==> src/rtl/carregador_ram_if.sv <==
// Byte-source handshake, RAM write bus and front-panel status of the SAP-1 program loader.
// The loader connects through the slave modport; the driving environment uses master.
interface carregador_ram_if;
  logic       byte_valid;
  logic [7:0] byte_data;
  logic       byte_ready;
  logic [3:0] ram_addr;
  logic [7:0] ram_data;
  logic       ram_ce;
  logic       ram_leitura_escrita;
  logic       ram_run_prog;
  logic       prog_busy;
  logic       prog_done;
  logic [4:0] byte_count;
  logic       erro_overflow;

  modport slave (
    input  byte_valid, byte_data,
    output byte_ready, ram_addr, ram_data, ram_ce, ram_leitura_escrita, ram_run_prog,
    output prog_busy, prog_done, byte_count, erro_overflow
  );

  modport master (
    output byte_valid, byte_data,
    input  byte_ready, ram_addr, ram_data, ram_ce, ram_leitura_escrita, ram_run_prog,
    input  prog_busy, prog_done, byte_count, erro_overflow
  );
endinterface

==> src/rtl/carregador_ram.sv <==
// Sequential loader for the SAP-1 16x8 program RAM: accepts bytes over valid/ready and
// writes them to addresses 0..15 with a setup/strobe/hold sequence (RAM write is level-sensitive).
module carregador_ram #(
  parameter int SETUP_CYCLES  = 1,
  parameter int STROBE_CYCLES = 2,
  parameter int HOLD_CYCLES   = 1
) (
  input  logic            i_clk,
  input  logic            i_clr_n,
  input  logic            i_prog_mode,
  carregador_ram_if.slave bus
);

  typedef enum logic [2:0] {
    OCIOSO, ESPERA, SETUP, STROBE, HOLD, CHEIO
  } estado_t;

  localparam logic [7:0] SETUP_LAST  = 8'(SETUP_CYCLES - 1);
  localparam logic [7:0] STROBE_LAST = 8'(STROBE_CYCLES - 1);
  localparam logic [7:0] HOLD_LAST   = 8'(HOLD_CYCLES - 1);

  estado_t    r_estado;
  logic [7:0] r_cnt;
  logic       r_abort;
  logic       r_byte_ready;
  logic [3:0] r_addr;
  logic [7:0] r_data;
  logic       r_ce;
  logic       r_le;
  logic       r_run;
  logic       r_busy;
  logic       r_done;
  logic [4:0] r_count;
  logic       r_erro;

  logic [4:0] w_count_inc;
  assign w_count_inc = r_count + 5'd1;

  always_ff @(posedge i_clk) begin
    if (!i_clr_n) begin
      r_estado     <= OCIOSO;
      r_cnt        <= 8'd0;
      r_abort      <= 1'b0;
      r_byte_ready <= 1'b0;
      r_addr       <= 4'd0;
      r_data       <= 8'd0;
      r_ce         <= 1'b0;
      r_le         <= 1'b1;
      r_run        <= 1'b0;
      r_busy       <= 1'b0;
      r_done       <= 1'b0;
      r_count      <= 5'd0;
      r_erro       <= 1'b0;
    end else begin
      case (r_estado)
        OCIOSO: begin
          if (i_prog_mode) begin
            r_estado     <= ESPERA;
            r_byte_ready <= 1'b1;
            r_busy       <= 1'b1;
            r_count      <= 5'd0;
            r_erro       <= 1'b0;
          end
        end

        ESPERA: begin
          // Acceptance wins over a simultaneous prog_mode drop; SETUP then aborts it.
          if (bus.byte_valid) begin
            r_estado     <= SETUP;
            r_byte_ready <= 1'b0;
            r_data       <= bus.byte_data;
            r_addr       <= r_count[3:0];
            r_cnt        <= 8'd0;
            r_abort      <= 1'b0;
          end else if (!i_prog_mode) begin
            r_estado     <= OCIOSO;
            r_byte_ready <= 1'b0;
            r_busy       <= 1'b0;
            r_addr       <= 4'd0;
            r_data       <= 8'd0;
          end
        end

        SETUP: begin
          if (!i_prog_mode) begin
            r_estado <= OCIOSO;
            r_busy   <= 1'b0;
            r_addr   <= 4'd0;
            r_data   <= 8'd0;
          end else if (r_cnt == SETUP_LAST) begin
            r_estado <= STROBE;
            r_cnt    <= 8'd0;
            r_ce     <= 1'b1;
            r_le     <= 1'b0;
            r_run    <= 1'b1;
          end else begin
            r_cnt <= r_cnt + 8'd1;
          end
        end

        STROBE: begin
          // A dropped prog_mode cuts the strobe but still lets HOLD run its full length.
          if (!i_prog_mode || r_cnt == STROBE_LAST) begin
            r_estado <= HOLD;
            r_cnt    <= 8'd0;
            r_abort  <= !i_prog_mode;
            r_ce     <= 1'b0;
            r_le     <= 1'b1;
            r_run    <= 1'b0;
          end else begin
            r_cnt <= r_cnt + 8'd1;
          end
        end

        HOLD: begin
          if (r_cnt != HOLD_LAST) begin
            r_cnt <= r_cnt + 8'd1;
          end else if (r_abort) begin
            r_estado <= OCIOSO;
            r_busy   <= 1'b0;
            r_addr   <= 4'd0;
            r_data   <= 8'd0;
          end else begin
            r_count <= w_count_inc;
            if (w_count_inc == 5'd16) begin
              r_estado <= CHEIO;
              r_done   <= 1'b1;
            end else if (i_prog_mode) begin
              r_estado     <= ESPERA;
              r_byte_ready <= 1'b1;
            end else begin
              r_estado <= OCIOSO;
              r_busy   <= 1'b0;
              r_addr   <= 4'd0;
              r_data   <= 8'd0;
            end
          end
        end

        CHEIO: begin
          if (bus.byte_valid) begin
            r_erro <= 1'b1;
          end
          if (!i_prog_mode) begin
            r_estado <= OCIOSO;
            r_done   <= 1'b0;
            r_busy   <= 1'b0;
            r_addr   <= 4'd0;
            r_data   <= 8'd0;
          end
        end

        default: begin
          r_estado     <= OCIOSO;
          r_byte_ready <= 1'b0;
          r_ce         <= 1'b0;
          r_le         <= 1'b1;
          r_run        <= 1'b0;
          r_busy       <= 1'b0;
          r_done       <= 1'b0;
        end
      endcase
    end
  end

  assign bus.byte_ready          = r_byte_ready;
  assign bus.ram_addr            = r_addr;
  assign bus.ram_data            = r_data;
  assign bus.ram_ce              = r_ce;
  assign bus.ram_leitura_escrita = r_le;
  assign bus.ram_run_prog        = r_run;
  assign bus.prog_busy           = r_busy;
  assign bus.prog_done           = r_done;
  assign bus.byte_count          = r_count;
  assign bus.erro_overflow       = r_erro;

endmodule

==> src/flat_wrapper.sv <==
// flat-port wrapper written by rule: the top's interface ports become plain ports
module carregador_ram_flat 
#(
  parameter int SETUP_CYCLES  = 1,
  parameter int STROBE_CYCLES = 2,
  parameter int HOLD_CYCLES   = 1
)
  (i_clk, i_clr_n, i_prog_mode, bus_byte_valid, bus_byte_data, bus_byte_ready, bus_ram_addr, bus_ram_data, bus_ram_ce, bus_ram_leitura_escrita, bus_ram_run_prog, bus_prog_busy, bus_prog_done, bus_byte_count, bus_erro_overflow);
  carregador_ram_if bus_i ();
  input  logic i_clk;
  input  logic i_clr_n;
  input  logic i_prog_mode;
  input wire logic [$bits(bus_i.byte_valid)-1:0] bus_byte_valid;
  input wire logic [$bits(bus_i.byte_data)-1:0] bus_byte_data;
  output wire logic [$bits(bus_i.byte_ready)-1:0] bus_byte_ready;
  output wire logic [$bits(bus_i.ram_addr)-1:0] bus_ram_addr;
  output wire logic [$bits(bus_i.ram_data)-1:0] bus_ram_data;
  output wire logic [$bits(bus_i.ram_ce)-1:0] bus_ram_ce;
  output wire logic [$bits(bus_i.ram_leitura_escrita)-1:0] bus_ram_leitura_escrita;
  output wire logic [$bits(bus_i.ram_run_prog)-1:0] bus_ram_run_prog;
  output wire logic [$bits(bus_i.prog_busy)-1:0] bus_prog_busy;
  output wire logic [$bits(bus_i.prog_done)-1:0] bus_prog_done;
  output wire logic [$bits(bus_i.byte_count)-1:0] bus_byte_count;
  output wire logic [$bits(bus_i.erro_overflow)-1:0] bus_erro_overflow;
  assign bus_i.byte_valid = bus_byte_valid;
  assign bus_i.byte_data = bus_byte_data;
  assign bus_byte_ready = bus_i.byte_ready;
  assign bus_ram_addr = bus_i.ram_addr;
  assign bus_ram_data = bus_i.ram_data;
  assign bus_ram_ce = bus_i.ram_ce;
  assign bus_ram_leitura_escrita = bus_i.ram_leitura_escrita;
  assign bus_ram_run_prog = bus_i.ram_run_prog;
  assign bus_prog_busy = bus_i.prog_busy;
  assign bus_prog_done = bus_i.prog_done;
  assign bus_byte_count = bus_i.byte_count;
  assign bus_erro_overflow = bus_i.erro_overflow;
  carregador_ram #(.SETUP_CYCLES(SETUP_CYCLES), .STROBE_CYCLES(STROBE_CYCLES), .HOLD_CYCLES(HOLD_CYCLES)) u_core (.i_clk(i_clk), .i_clr_n(i_clr_n), .i_prog_mode(i_prog_mode), .bus(bus_i));
endmodule
==> config.mk <==
export PLATFORM = asap7
export DESIGN_NAME = carregador_ram_flat
export DESIGN_NICKNAME = d
export VERILOG_FILES = /design/src/rtl/carregador_ram_if.sv /design/src/rtl/carregador_ram.sv /design/src/flat_wrapper.sv
export SDC_FILE = /design/constraint.sdc
export NUM_CORES = 1
export LEC_CHECK = 0
export BUFFER_PORTS_ARGS = -buffer_cell BUFx2_ASAP7_75t_R
export CAP_MARGIN = 20
export CORE_MARGIN = 1.2
export CORE_UTILIZATION = 55
export CORNER = WC
export CTS_BUF_LIST = BUFx2_ASAP7_75t_R
export DETAILED_ROUTE_END_ITERATION = 16
export PLACE_DENSITY = 0.78
export SLEW_MARGIN = 20
export SYNTH_ARGS = -nofsm -noshare
export SYNTH_HDL_FRONTEND = slang
export SYNTH_SLANG_ARGS = --single-unit
==> constraint.sdc <==
# times in ps, capacitances in fF
create_clock -name i_clk -period 1110 [get_ports i_clk]
set_clock_uncertainty 5 [all_clocks]
set_input_delay 222 -clock i_clk [delete_from_list [all_inputs] [get_ports i_clk]]
set_output_delay 222 -clock i_clk [all_outputs]
set_load 5 [all_outputs]
==> results_dict.tcl, run 1 <==
set metrics [dict create \
    cts.path.max_buffers 2 \
    yosys-top-cells-area "DFFHQNx1 32%, BUFx2 5.4%, AO32x1 5.0%" \
    crit_path_max_fanout 7 \
    clk_pin_slew_ps 57 \
    outcome "finished, final reports clean" \
    grt-ovfl-total 0 \
    synth-xor-area-share_pct 0.991 \
    netlist_instances 254 \
    synth_fa_ha_area_share_pct 0 \
    crit-reg2reg-launch "u_core.r_estado[1]" \
    final_cells 317 \
    initial_core_util_pct 58.3 \
    vias 2300 \
    p_sw_share_pct 42.1 \
    crit_end "bus_byte_count[0]" \
    die_h_um 10.1 \
    ys.flop_type "DFFHQNx1" \
    grt.total_usage_pct 7.05 \
    synth-simple-area-share_pct 21.2 \
    drive_above_1_share_pct 36.9 \
    ys_warn_count 1 \
    fin_crit_sh_pct 47.0 \
    avgSynthCellArea_um2 0.127 \
    cts_setup_buffers 0 \
    max_freq_mhz 1920 \
    p_leak_nw 422 \
    ys_seq_elements 35 \
    min_period_ps 522 \
    ys_seq_area_share_pct 31.5 \
    relSlewSlack_pct 29.5 \
    path_buf_inv 2 \
    timing.rr.end "u_core.bus.ram_data[7]" \
    share_comb_of_total_power_pct 48.6 \
    place_hpwl_um 425 \
    drc 0 \
    synth_nets 266 \
    fin_tns_setup_ps 0 \
    nNetsFinal 274 \
    cap_viol_max_count 0 \
    clock_latency_ps 80 \
    cp_slowest_cell "DFFHQNx1" \
    wl_m4_um 52 \
    die-area_um2 101 \
    drtPass1Iterations 2 \
    cp-start-kind "register" \
    num_antenna_cells 0 \
    dpl_cell_area_um2 33.3 \
    worstSetupStartpoint "u_core.bus.byte_count[0]" \
    hp-class "register to register" \
    cts_tree "done" \
    finalSetupViolCount 0 \
    crit_chain "INVx1 > BUFx2" \
    powerDensity_mw_per_mm2 3350 \
    ios 36 \
    grt_pass1_vias 2088 \
    synth_comb_area_leader "compound AO/OA/AOI/OAI gates" \
    yosysTopAreaCellShare_pct 31.5 \
    wl_m3_um 280 \
    wl_um 586 \
    rsz0062_at_grt "no" \
    synth-compound-area-share_pct 31.3 \
    ys_types 40 \
    grt_max_degree 30 \
    yosysTopAreaCell "DFFHQNx1" \
    seqPwrFrac_pct 37.9 \
    wl_m2_um 236 \
    vdd_ir_drop_max_mv 0.905 \
    hold_depth 1 \
    netlist_area_um2 32.4 \
    drt_iter0_markers 73 \
    area_delta_synth_final_pct 4.69 \
    fillers 326 \
    stdcell_area_um2 33.9 \
    htreeDepth 2 \
    power_switching_uw 47.8 \
    p_clk_share_pct 13.6 \
    rows 27 \
    grt_pass1_wl_um 937 \
    io_buffers 35 \
    critPathArrivalTime_ps 295 \
    r2r_cells 5 \
    worstPathRequired_ps 883 \
    numCtsBuffers 5 \
    dp_cells 309 \
    hold_buffers 0 \
    drv_slew 0 \
    post_cts_resized 0 \
    hold_ws_ps 85.5 \
    wl_per_cell_um 1.85 \
    place_congestion 0.532 \
    drtAntennaViolNets 0 \
    coreArea_um2 55.5 \
    async_reset_ff_share_pct 0 \
    critical_path_class "register to output pin" \
    tightestPinTransition_ps 225 \
    via_per_inst 7.26 \
    clock_sinks 35 \
    cp_slowest_stage_delay_ps 125 \
    hold_viol_final 0 \
    intPower_uw 65.2 \
    die_x_um 10.1 \
    cts_root_buffer "BUFx2" \
    reg2reg_slack_ps 594 \
    critPathTopFamily "flip-flops" \
    worstSetupPathDepth 2 \
    cp-end-kind "output pin" \
]
## state kept, by name, summed over array words and instances (netlist names), 3 cells and up
register and cells:
u_core.bus.ram_data 8, u_core.r_cnt 8, u_core.bus.byte_count 5, u_core.bus.ram_addr 4
u_core.r_estado 3
## worst reg2reg max path, delay by kind of cell, from the launching register on
family                 cells  stage delay, ps
AO/OA/AOI/OAI              3             173
flip-flops                 1             154
buffers and inverters      1              95
AND/OR/NAND/NOR            1              86
## kinds of logic (layout without fill, tap and decap cells)
logic type                count (synthesis)  in the layout
DFF                                      35             35
xor gates and xnor gates                  2              2
AOI/OAI and AO/OA                        78             78
buffers and inverters                    70             79
and+or+nand+nor                          69             69
## worst min path at each step
stage / start / endpoint / slack [ps]
2_1_floorplan: u_core.bus.byte_count[3] / u_core.bus.byte_count[3] / 80
3_3_place_gp: u_core.bus.byte_count[3] / u_core.bus.byte_count[3] / 87
3_5_place_dp: u_core.bus.byte_count[3] / u_core.bus.byte_count[3] / 87
4_1_cts: u_core.bus.byte_count[3] / u_core.bus.byte_count[3] / 86
5_1_grt: u_core.bus.byte_count[3] / u_core.bus.byte_count[3] / 91
6_report: u_core.bus.byte_count[3] / u_core.bus.byte_count[3] / 86
## per-layer routing
metal	part of all wire, %	GRT usage, %
M7	0	0
M6	0	0
M5	2.9	1.88
M4	8.9	2.38
M3	48	13.9
M2	40	16.0
## power groups by stage
stage / Clock (mW) / Combinational, mW / Sequential, mW
2_1_floorplan: 0 / 0.0574 / 0.0404
3_3_place_gp: 0 / 0.0544 / 0.0442
3_5_place_dp: 0 / 0.0546 / 0.0442
4_1_cts: 0.0154 / 0.0547 / 0.0429
5_1_grt: 0.0165 / 0.0574 / 0.0433
6_report: 0.0154 / 0.0551 / 0.0429
## cells in the mapped netlist (2+ instances only)
library cell,count
AND2x2,6
OR4x1,5
OAI21x1,9
OA31x2,6
AOI21x1,4
NAND2x1,9
BUFx2,24
NOR2x1,5
OA21x2,13
AND4x2,3
OA211x2,10
DFFHQNx1,35
OR5x1,2
BUFx3,2
AO32x1,14
AND5x1,3
OR2x2,2
XNOR2x2,2
OR3x1,13
AO21x1,11
AND4x1,3
AO31x2,5
BUFx6f,5
INVx1,35
AND3x1,13
## area by class of cell
type | instances | area (um^2) | area share [%]
Sequential cell | 35 | 10.2 | 30.1
Clock inverter | 3 | 0.233 | 0.689
Clock buffer | 5 | 0.365 | 1.08
Tap cell | 54 | 1.57 | 4.65
Inverter | 36 | 1.63 | 4.82
Timing Repair Buffer | 35 | 2.55 | 7.53
Multi-Input combinational cell | 149 | 17.3 | 51.1
## metrics by stage
step | power, mW | setup slack [ps] | utilization (%)
2_1_floorplan | 0.0979 | 587 | -
3_3_place_gp | 0.0986 | 538 | 59.9
3_5_place_dp | 0.0988 | 530 | 59.9
4_1_cts | 0.113 | 587 | 61.0
5_1_grt | 0.117 | 575 | 61.0
6_report | 0.113 | 588 | 61.0
## layout by cell type (no fill, tap or decap), types with 4 or more instances in the layout
master / netlist / final
AND3x1: 13 / 13
OA31x2: 6 / 6
AND2x2: 6 / 6
AO21x1: 11 / 11
NAND2x1: 9 / 9
OA211x2: 10 / 10
BUFx2: 24 / 40
INVx1: 35 / 35
OA21x2: 13 / 13
AOI21x1: 4 / 4
AO31x2: 5 / 5
OR4x1: 5 / 5
NOR2x1: 5 / 5
OR3x1: 13 / 13
OAI21x1: 9 / 9
DFFHQNx1: 35 / 35
AO32x1: 14 / 14
No activity file was read; power rests on OpenSTA's default activity.
==> inputs of run 2 (changes only) <==
==> constraint.sdc (replaced) <==
# times in ps, capacitances in fF
create_clock -name i_clk -period 500 [get_ports i_clk]
set_clock_uncertainty 5 [all_clocks]
set_input_delay 100 -clock i_clk [delete_from_list [all_inputs] [get_ports i_clk]]
set_output_delay 100 -clock i_clk [all_outputs]
set_load 5 [all_outputs]
==> run 2 against run 1 <==
Compared with the run above: hold slack lost 50 ps; combinational power is 140% higher; critical endpoint is now u_core.r_cnt[2]; first-iteration DRC count is 26% lower; register-to-register slack worse by 540 ps; sequential share of layout area shrank 0.65 points; utilization increased by 1.3 points; worst setup slack worse by 540 ps; total power increased by 120%; non-clock buffer count rose by 10; critical path depth increased by 3; largest cell class unchanged.
==> results_dict.tcl, run 2 (synthesized netlist as in run 1, its figures left out) <==
set metrics [dict create \
    outcome "finished, final reports clean" \
    worstPathRequired_ps 555 \
    die_h_um 10.1 \
    vias 2285 \
    cap_viol_max_count 0 \
    relSlewSlack_pct 52.9 \
    grt_pass1_vias 2070 \
    rsz0062_at_grt "no" \
    vdd_ir_drop_max_mv 2.01 \
    drc 0 \
    wl_um 586 \
    clock_latency_ps 81 \
    die_x_um 10.1 \
    grt_pass1_wl_um 953 \
    post_cts_resized 0 \
    fin_crit_sh_pct 90.0 \
    place_congestion 0.520 \
    grt.total_usage_pct 7.28 \
    cp_common_cell "AND4x2" \
    numCtsBuffers 5 \
    die-area_um2 101 \
    drt_iter0_markers 54 \
    coreArea_um2 55.5 \
    cts_tree "done" \
    drv_slew 0 \
    wl_per_cell_um 1.79 \
    area_delta_synth_final_pct 6.99 \
    powerDensity_mw_per_mm2 7350 \
    rows 27 \
    cp_slowest_stage_delay_ps 111 \
    power_uw 254 \
    critPathArrivalTime_ps 505 \
    grt_max_degree 30 \
    fillers 306 \
    grt-ovfl-total 0 \
    clock_sinks 35 \
    crit_chain "AND4x2 > AND4x2 > AO31x2 > OA31x2 > OA211x2" \
    drtPass1Iterations 4 \
    clk_pin_slew_ps 56 \
    final_cell_mix "49 x BUFx2, 35 x INVx1, 35 x DFFHQNx1" \
    place_hpwl_um 433 \
    fin_tns_setup_ps 0 \
    cts_root_buffer "BUFx2" \
    hp-class "primary input to register" \
    hold_buffers 0 \
    cp-end-kind "register" \
    max_freq_mhz 2220 \
    cp-start-kind "register" \
    critical_path_class "register to register" \
    hold_viol_final 0 \
    tightestPinTransition_ps 151 \
    drtAntennaViolNets 0 \
    finalSetupViolCount 0 \
    cts_setup_buffers 0 \
    cp_slowest_cell "DFFHQNx1" \
    cts.path.max_buffers 2 \
    min_period_ps 450 \
    htreeDepth 2 \
    via_per_inst 6.99 \
    crit_path_max_fanout 7 \
    drive_above_1_share_pct 39.2 \
    final_common_cell "BUFx2" \
    initial_core_util_pct 58.3 \
    nNetsFinal 284 \
    io_buffers 35 \
    p_leak_nw 436 \
    num_antenna_cells 0 \
    ios 36 \
]
-- run 2: cell count changes in the layout (fill, tap and decap cells not counted) --
cell | previous run | this run
BUFx3 | 0 | 1
BUFx2 | 40 | 49
-- run 2: worst max-delay path, delay by kind of cell (launching register included) --
kind            cells  cell delay, ps
simple gates        2             148
compound gates      3             166
flops               1             111
-- run 2: report_power, final --
group	switching [mW]	total (mW)	internal, mW
Combinational	0.0754	0.133	0.0568
Clock	0.0240	0.0343	0.0103
Sequential	0.00728	0.0875	0.0802
-- run 2: metal layers --
metal / track usage [%] / routed length (um)
M4: 2.54 / 65
M6: 0 / 0
M2: 17.2 / 234
M7: 0 / 0
M3: 13.8 / 267
M5: 1.84 / 19
-- run 2: metrics by stage --
stage	setup slack [ps]	instance area, um^2	instances	hold slack, ps	util (%)
2_1_floorplan	45.6	32.4	254	80.2	-
3_3_place_gp	64.1	34.0	319	87.9	61.3
3_5_place_dp	55.9	34.0	319	88.1	61.3
4_1_cts	46.1	34.6	327	33.1	62.4
5_1_grt	35.7	34.6	327	28.0	62.4
6_report	50.2	34.6	327	35.7	62.4
-- run 2: cell type report --
class | count | area, um^2 | area share, %
repair buffers | 45 | 3.30 | 9.52
multi-input cells | 149 | 17.3 | 50.0
inverters | 36 | 1.63 | 4.72
well taps | 54 | 1.57 | 4.55
clock inverters | 3 | 0.233 | 0.674
flip-flops and latches | 35 | 10.2 | 29.5
clock buffers | 5 | 0.365 | 1.05
-- run 2: final timing paths --
kind,from,endpoint,slack [ps],cells past startpoint
max,u_core.r_cnt[4],u_core.r_cnt[2],50,5
min,bus_byte_data[2],u_core.bus.ram_data[2],36,2
max reg2reg,u_core.r_cnt[4],u_core.r_cnt[2],50,5
min reg2reg,u_core.bus.byte_count[3],u_core.bus.byte_count[3],87,1
==> inputs of run 3 (changes only) <==
--- a/config.mk
+++ b/config.mk
@@ -8,11 +8,11 @@
 export BUFFER_PORTS_ARGS = -buffer_cell BUFx2_ASAP7_75t_R
 export CAP_MARGIN = 20
 export CORE_MARGIN = 1.2
-export CORE_UTILIZATION = 55
+export CORE_UTILIZATION = 40
 export CORNER = WC
 export CTS_BUF_LIST = BUFx2_ASAP7_75t_R
 export DETAILED_ROUTE_END_ITERATION = 16
-export PLACE_DENSITY = 0.78
+export PLACE_DENSITY = 0.61
 export SLEW_MARGIN = 20
 export SYNTH_ARGS = -nofsm -noshare
 export SYNTH_HDL_FRONTEND = slang
==> run 3 against run 2 <==
Compared with the run above: sequential power about the same; non-clock buffer count grew 3; via count rose by 6.0%; count of clock-buffer cells in the layout stayed put; worst setup slack worse by 6.3 ps; final cell count increased by 4.0%; die area up 28%; sequential share of layout area shrank 0.42 points; clock power hardly changed; utilization fell by 17 points; routed wire length increased by 6.3%; global-route usage fell by 1.2 points.
==> results_dict.tcl, run 3 (synthesized netlist as in run 1, its figures left out) <==
set metrics [dict create \
    outcome "finished, final reports clean" \
    r2r_cells 5 \
    drive_above_1_share_pct 39.9 \
    drtPass1Iterations 2 \
    io_buffers 35 \
    min_period_ps 456 \
    final_cells 340 \
    crit-reg2reg-launch "u_core.r_cnt[6]" \
    drc 0 \
    die-area_um2 130 \
    reg2reg_slack_ps 44 \
    rows 32 \
    die_x_um 11.4 \
    grt_max_degree 24 \
    wl_m3_um 290 \
    hold_depth 2 \
    hold_buffers 0 \
    final_cell_mix "53 x BUFx2, 35 x INVx1, 35 x DFFHQNx1" \
    htreeDepth 2 \
    clk_pin_slew_ps 58 \
    die_h_um 11.4 \
    coreArea_um2 77.0 \
    vdd_ir_drop_max_mv 1.84 \
    cts_setup_buffers 0 \
    tightestPinTransition_ps 135 \
    fin_crit_sh_pct 91.2 \
    numCtsBuffers 5 \
    grt_pass1_vias 2170 \
    hp-class "primary input to register" \
    hp-start "bus_byte_data[0]" \
    post_cts_resized 0 \
    area_delta_synth_final_pct 8.52 \
    worstPathRequired_ps 555 \
    cts.path.max_buffers 2 \
    min_delay_worst_endpoint "u_core.bus.ram_data[0]" \
    multi_input_area_um2 17.3 \
    place_hpwl_um 461 \
    num_antenna_cells 0 \
    cap_viol_max_count 0 \
    dp_cells 332 \
    fin_tns_setup_ps 0 \
    wl_m4_um 62 \
    grt_pass1_wl_um 1010 \
    cp-start-kind "register" \
    drtAntennaViolNets 0 \
    seq_area_um2 10.2 \
    cts_root_buffer "BUFx2" \
    critPathArrivalTime_ps 511 \
    powerDensity_mw_per_mm2 7290 \
    p_leak_nw 439 \
    place_congestion 0.529 \
    clock_latency_ps 81 \
    grt-ovfl-total 0 \
    cts_tree "done" \
    grt.total_usage_pct 6.06 \
    vias 2421 \
    clock_sinks 35 \
    via_per_inst 7.12 \
    fillers 429 \
    max_freq_mhz 2190 \
    wl_m2_um 245 \
    wl_um 623 \
    crit_path_max_fanout 7 \
    drv_slew 0 \
    finalSetupViolCount 0 \
    drt_iter0_markers 49 \
    hold_viol_final 0 \
    initial_core_util_pct 42.0 \
    cp-end-kind "register" \
    critical_path_class "register to register" \
    rsz0062_at_grt "no" \
    relSlewSlack_pct 57.9 \
    ios 36 \
    timing.rr.end "u_core.r_cnt[3]" \
    wl_per_cell_um 1.83 \
    nNetsFinal 287 \
    final_common_cell "BUFx2" \
]
==> run 3: report_power, final <==
group          internal, mW  switching (mW)
Sequential           0.0802         0.00738
Combinational        0.0569          0.0764
Clock                0.0103          0.0242
==> run 3: how the worst max path moves through the flow <==
stage	startpoint	endpoint	slack [ps]	cells after the start
6_report	u_core.r_cnt[6]	u_core.r_cnt[3]	44	5
5_1_grt	u_core.r_cnt[0]	u_core.r_cnt[6]	29	5
4_1_cts	u_core.r_cnt[0]	u_core.r_cnt[6]	45	5
3_5_place_dp	u_core.r_cnt[0]	u_core.r_cnt[6]	54	5
3_3_place_gp	u_core.r_cnt[0]	u_core.r_cnt[6]	56	5
2_1_floorplan	u_core.r_cnt[2]	u_core.r_cnt[2]	46	6
==> run 3: critical path, stage by stage (launching register included) <==
cell and delay (ps):
DFFHQNx1 110, AND4x2 83, AND4x2 66, AO31x2 61
OA31x2 65, OA211x2 44
==> run 3: per-layer routing <==
| metal | global-route usage, % | vias to the layer above | share of wire (%) |
|---|---|---|---|
| M1 | - | 935 | - |
| M2 | 14.4 | 1303 | 39 |
| M3 | 11.4 | 156 | 47 |
| M4 | 1.97 | 27 | 10 |
| M5 | 1.74 | 0 | 4.0 |
| M6 | 0 | 0 | 0 |
| M7 | 0 | - | 0 |
==> run 3: final cells by class <==
| class | count | share of cell area (%) |
|---|---|---|
| inverters | 36 | 4.65 |
| repair buffers | 48 | 9.97 |
| clock buffers | 5 | 1.04 |
| multi-input cells | 149 | 49.3 |
| flip-flops and latches | 35 | 29.1 |
| clock inverters | 3 | 0.664 |
| well taps | 64 | 5.32 |
==> run 3: per-stage QoR <==
step           hold slack (ps)  util (%)  cell area, um^2  total power [mW]  setup slack, ps
2_1_floorplan             80.2         -             32.4             0.217             45.6
3_3_place_gp              89.6      44.8             34.5             0.223             56.0
3_5_place_dp              89.5      44.8             34.5             0.223             54.0
4_1_cts                   31.5      45.6             35.1             0.256             45.0
5_1_grt                   25.9      45.6             35.1             0.266             29.2
6_report                  34.4      45.6             35.1             0.256             43.9
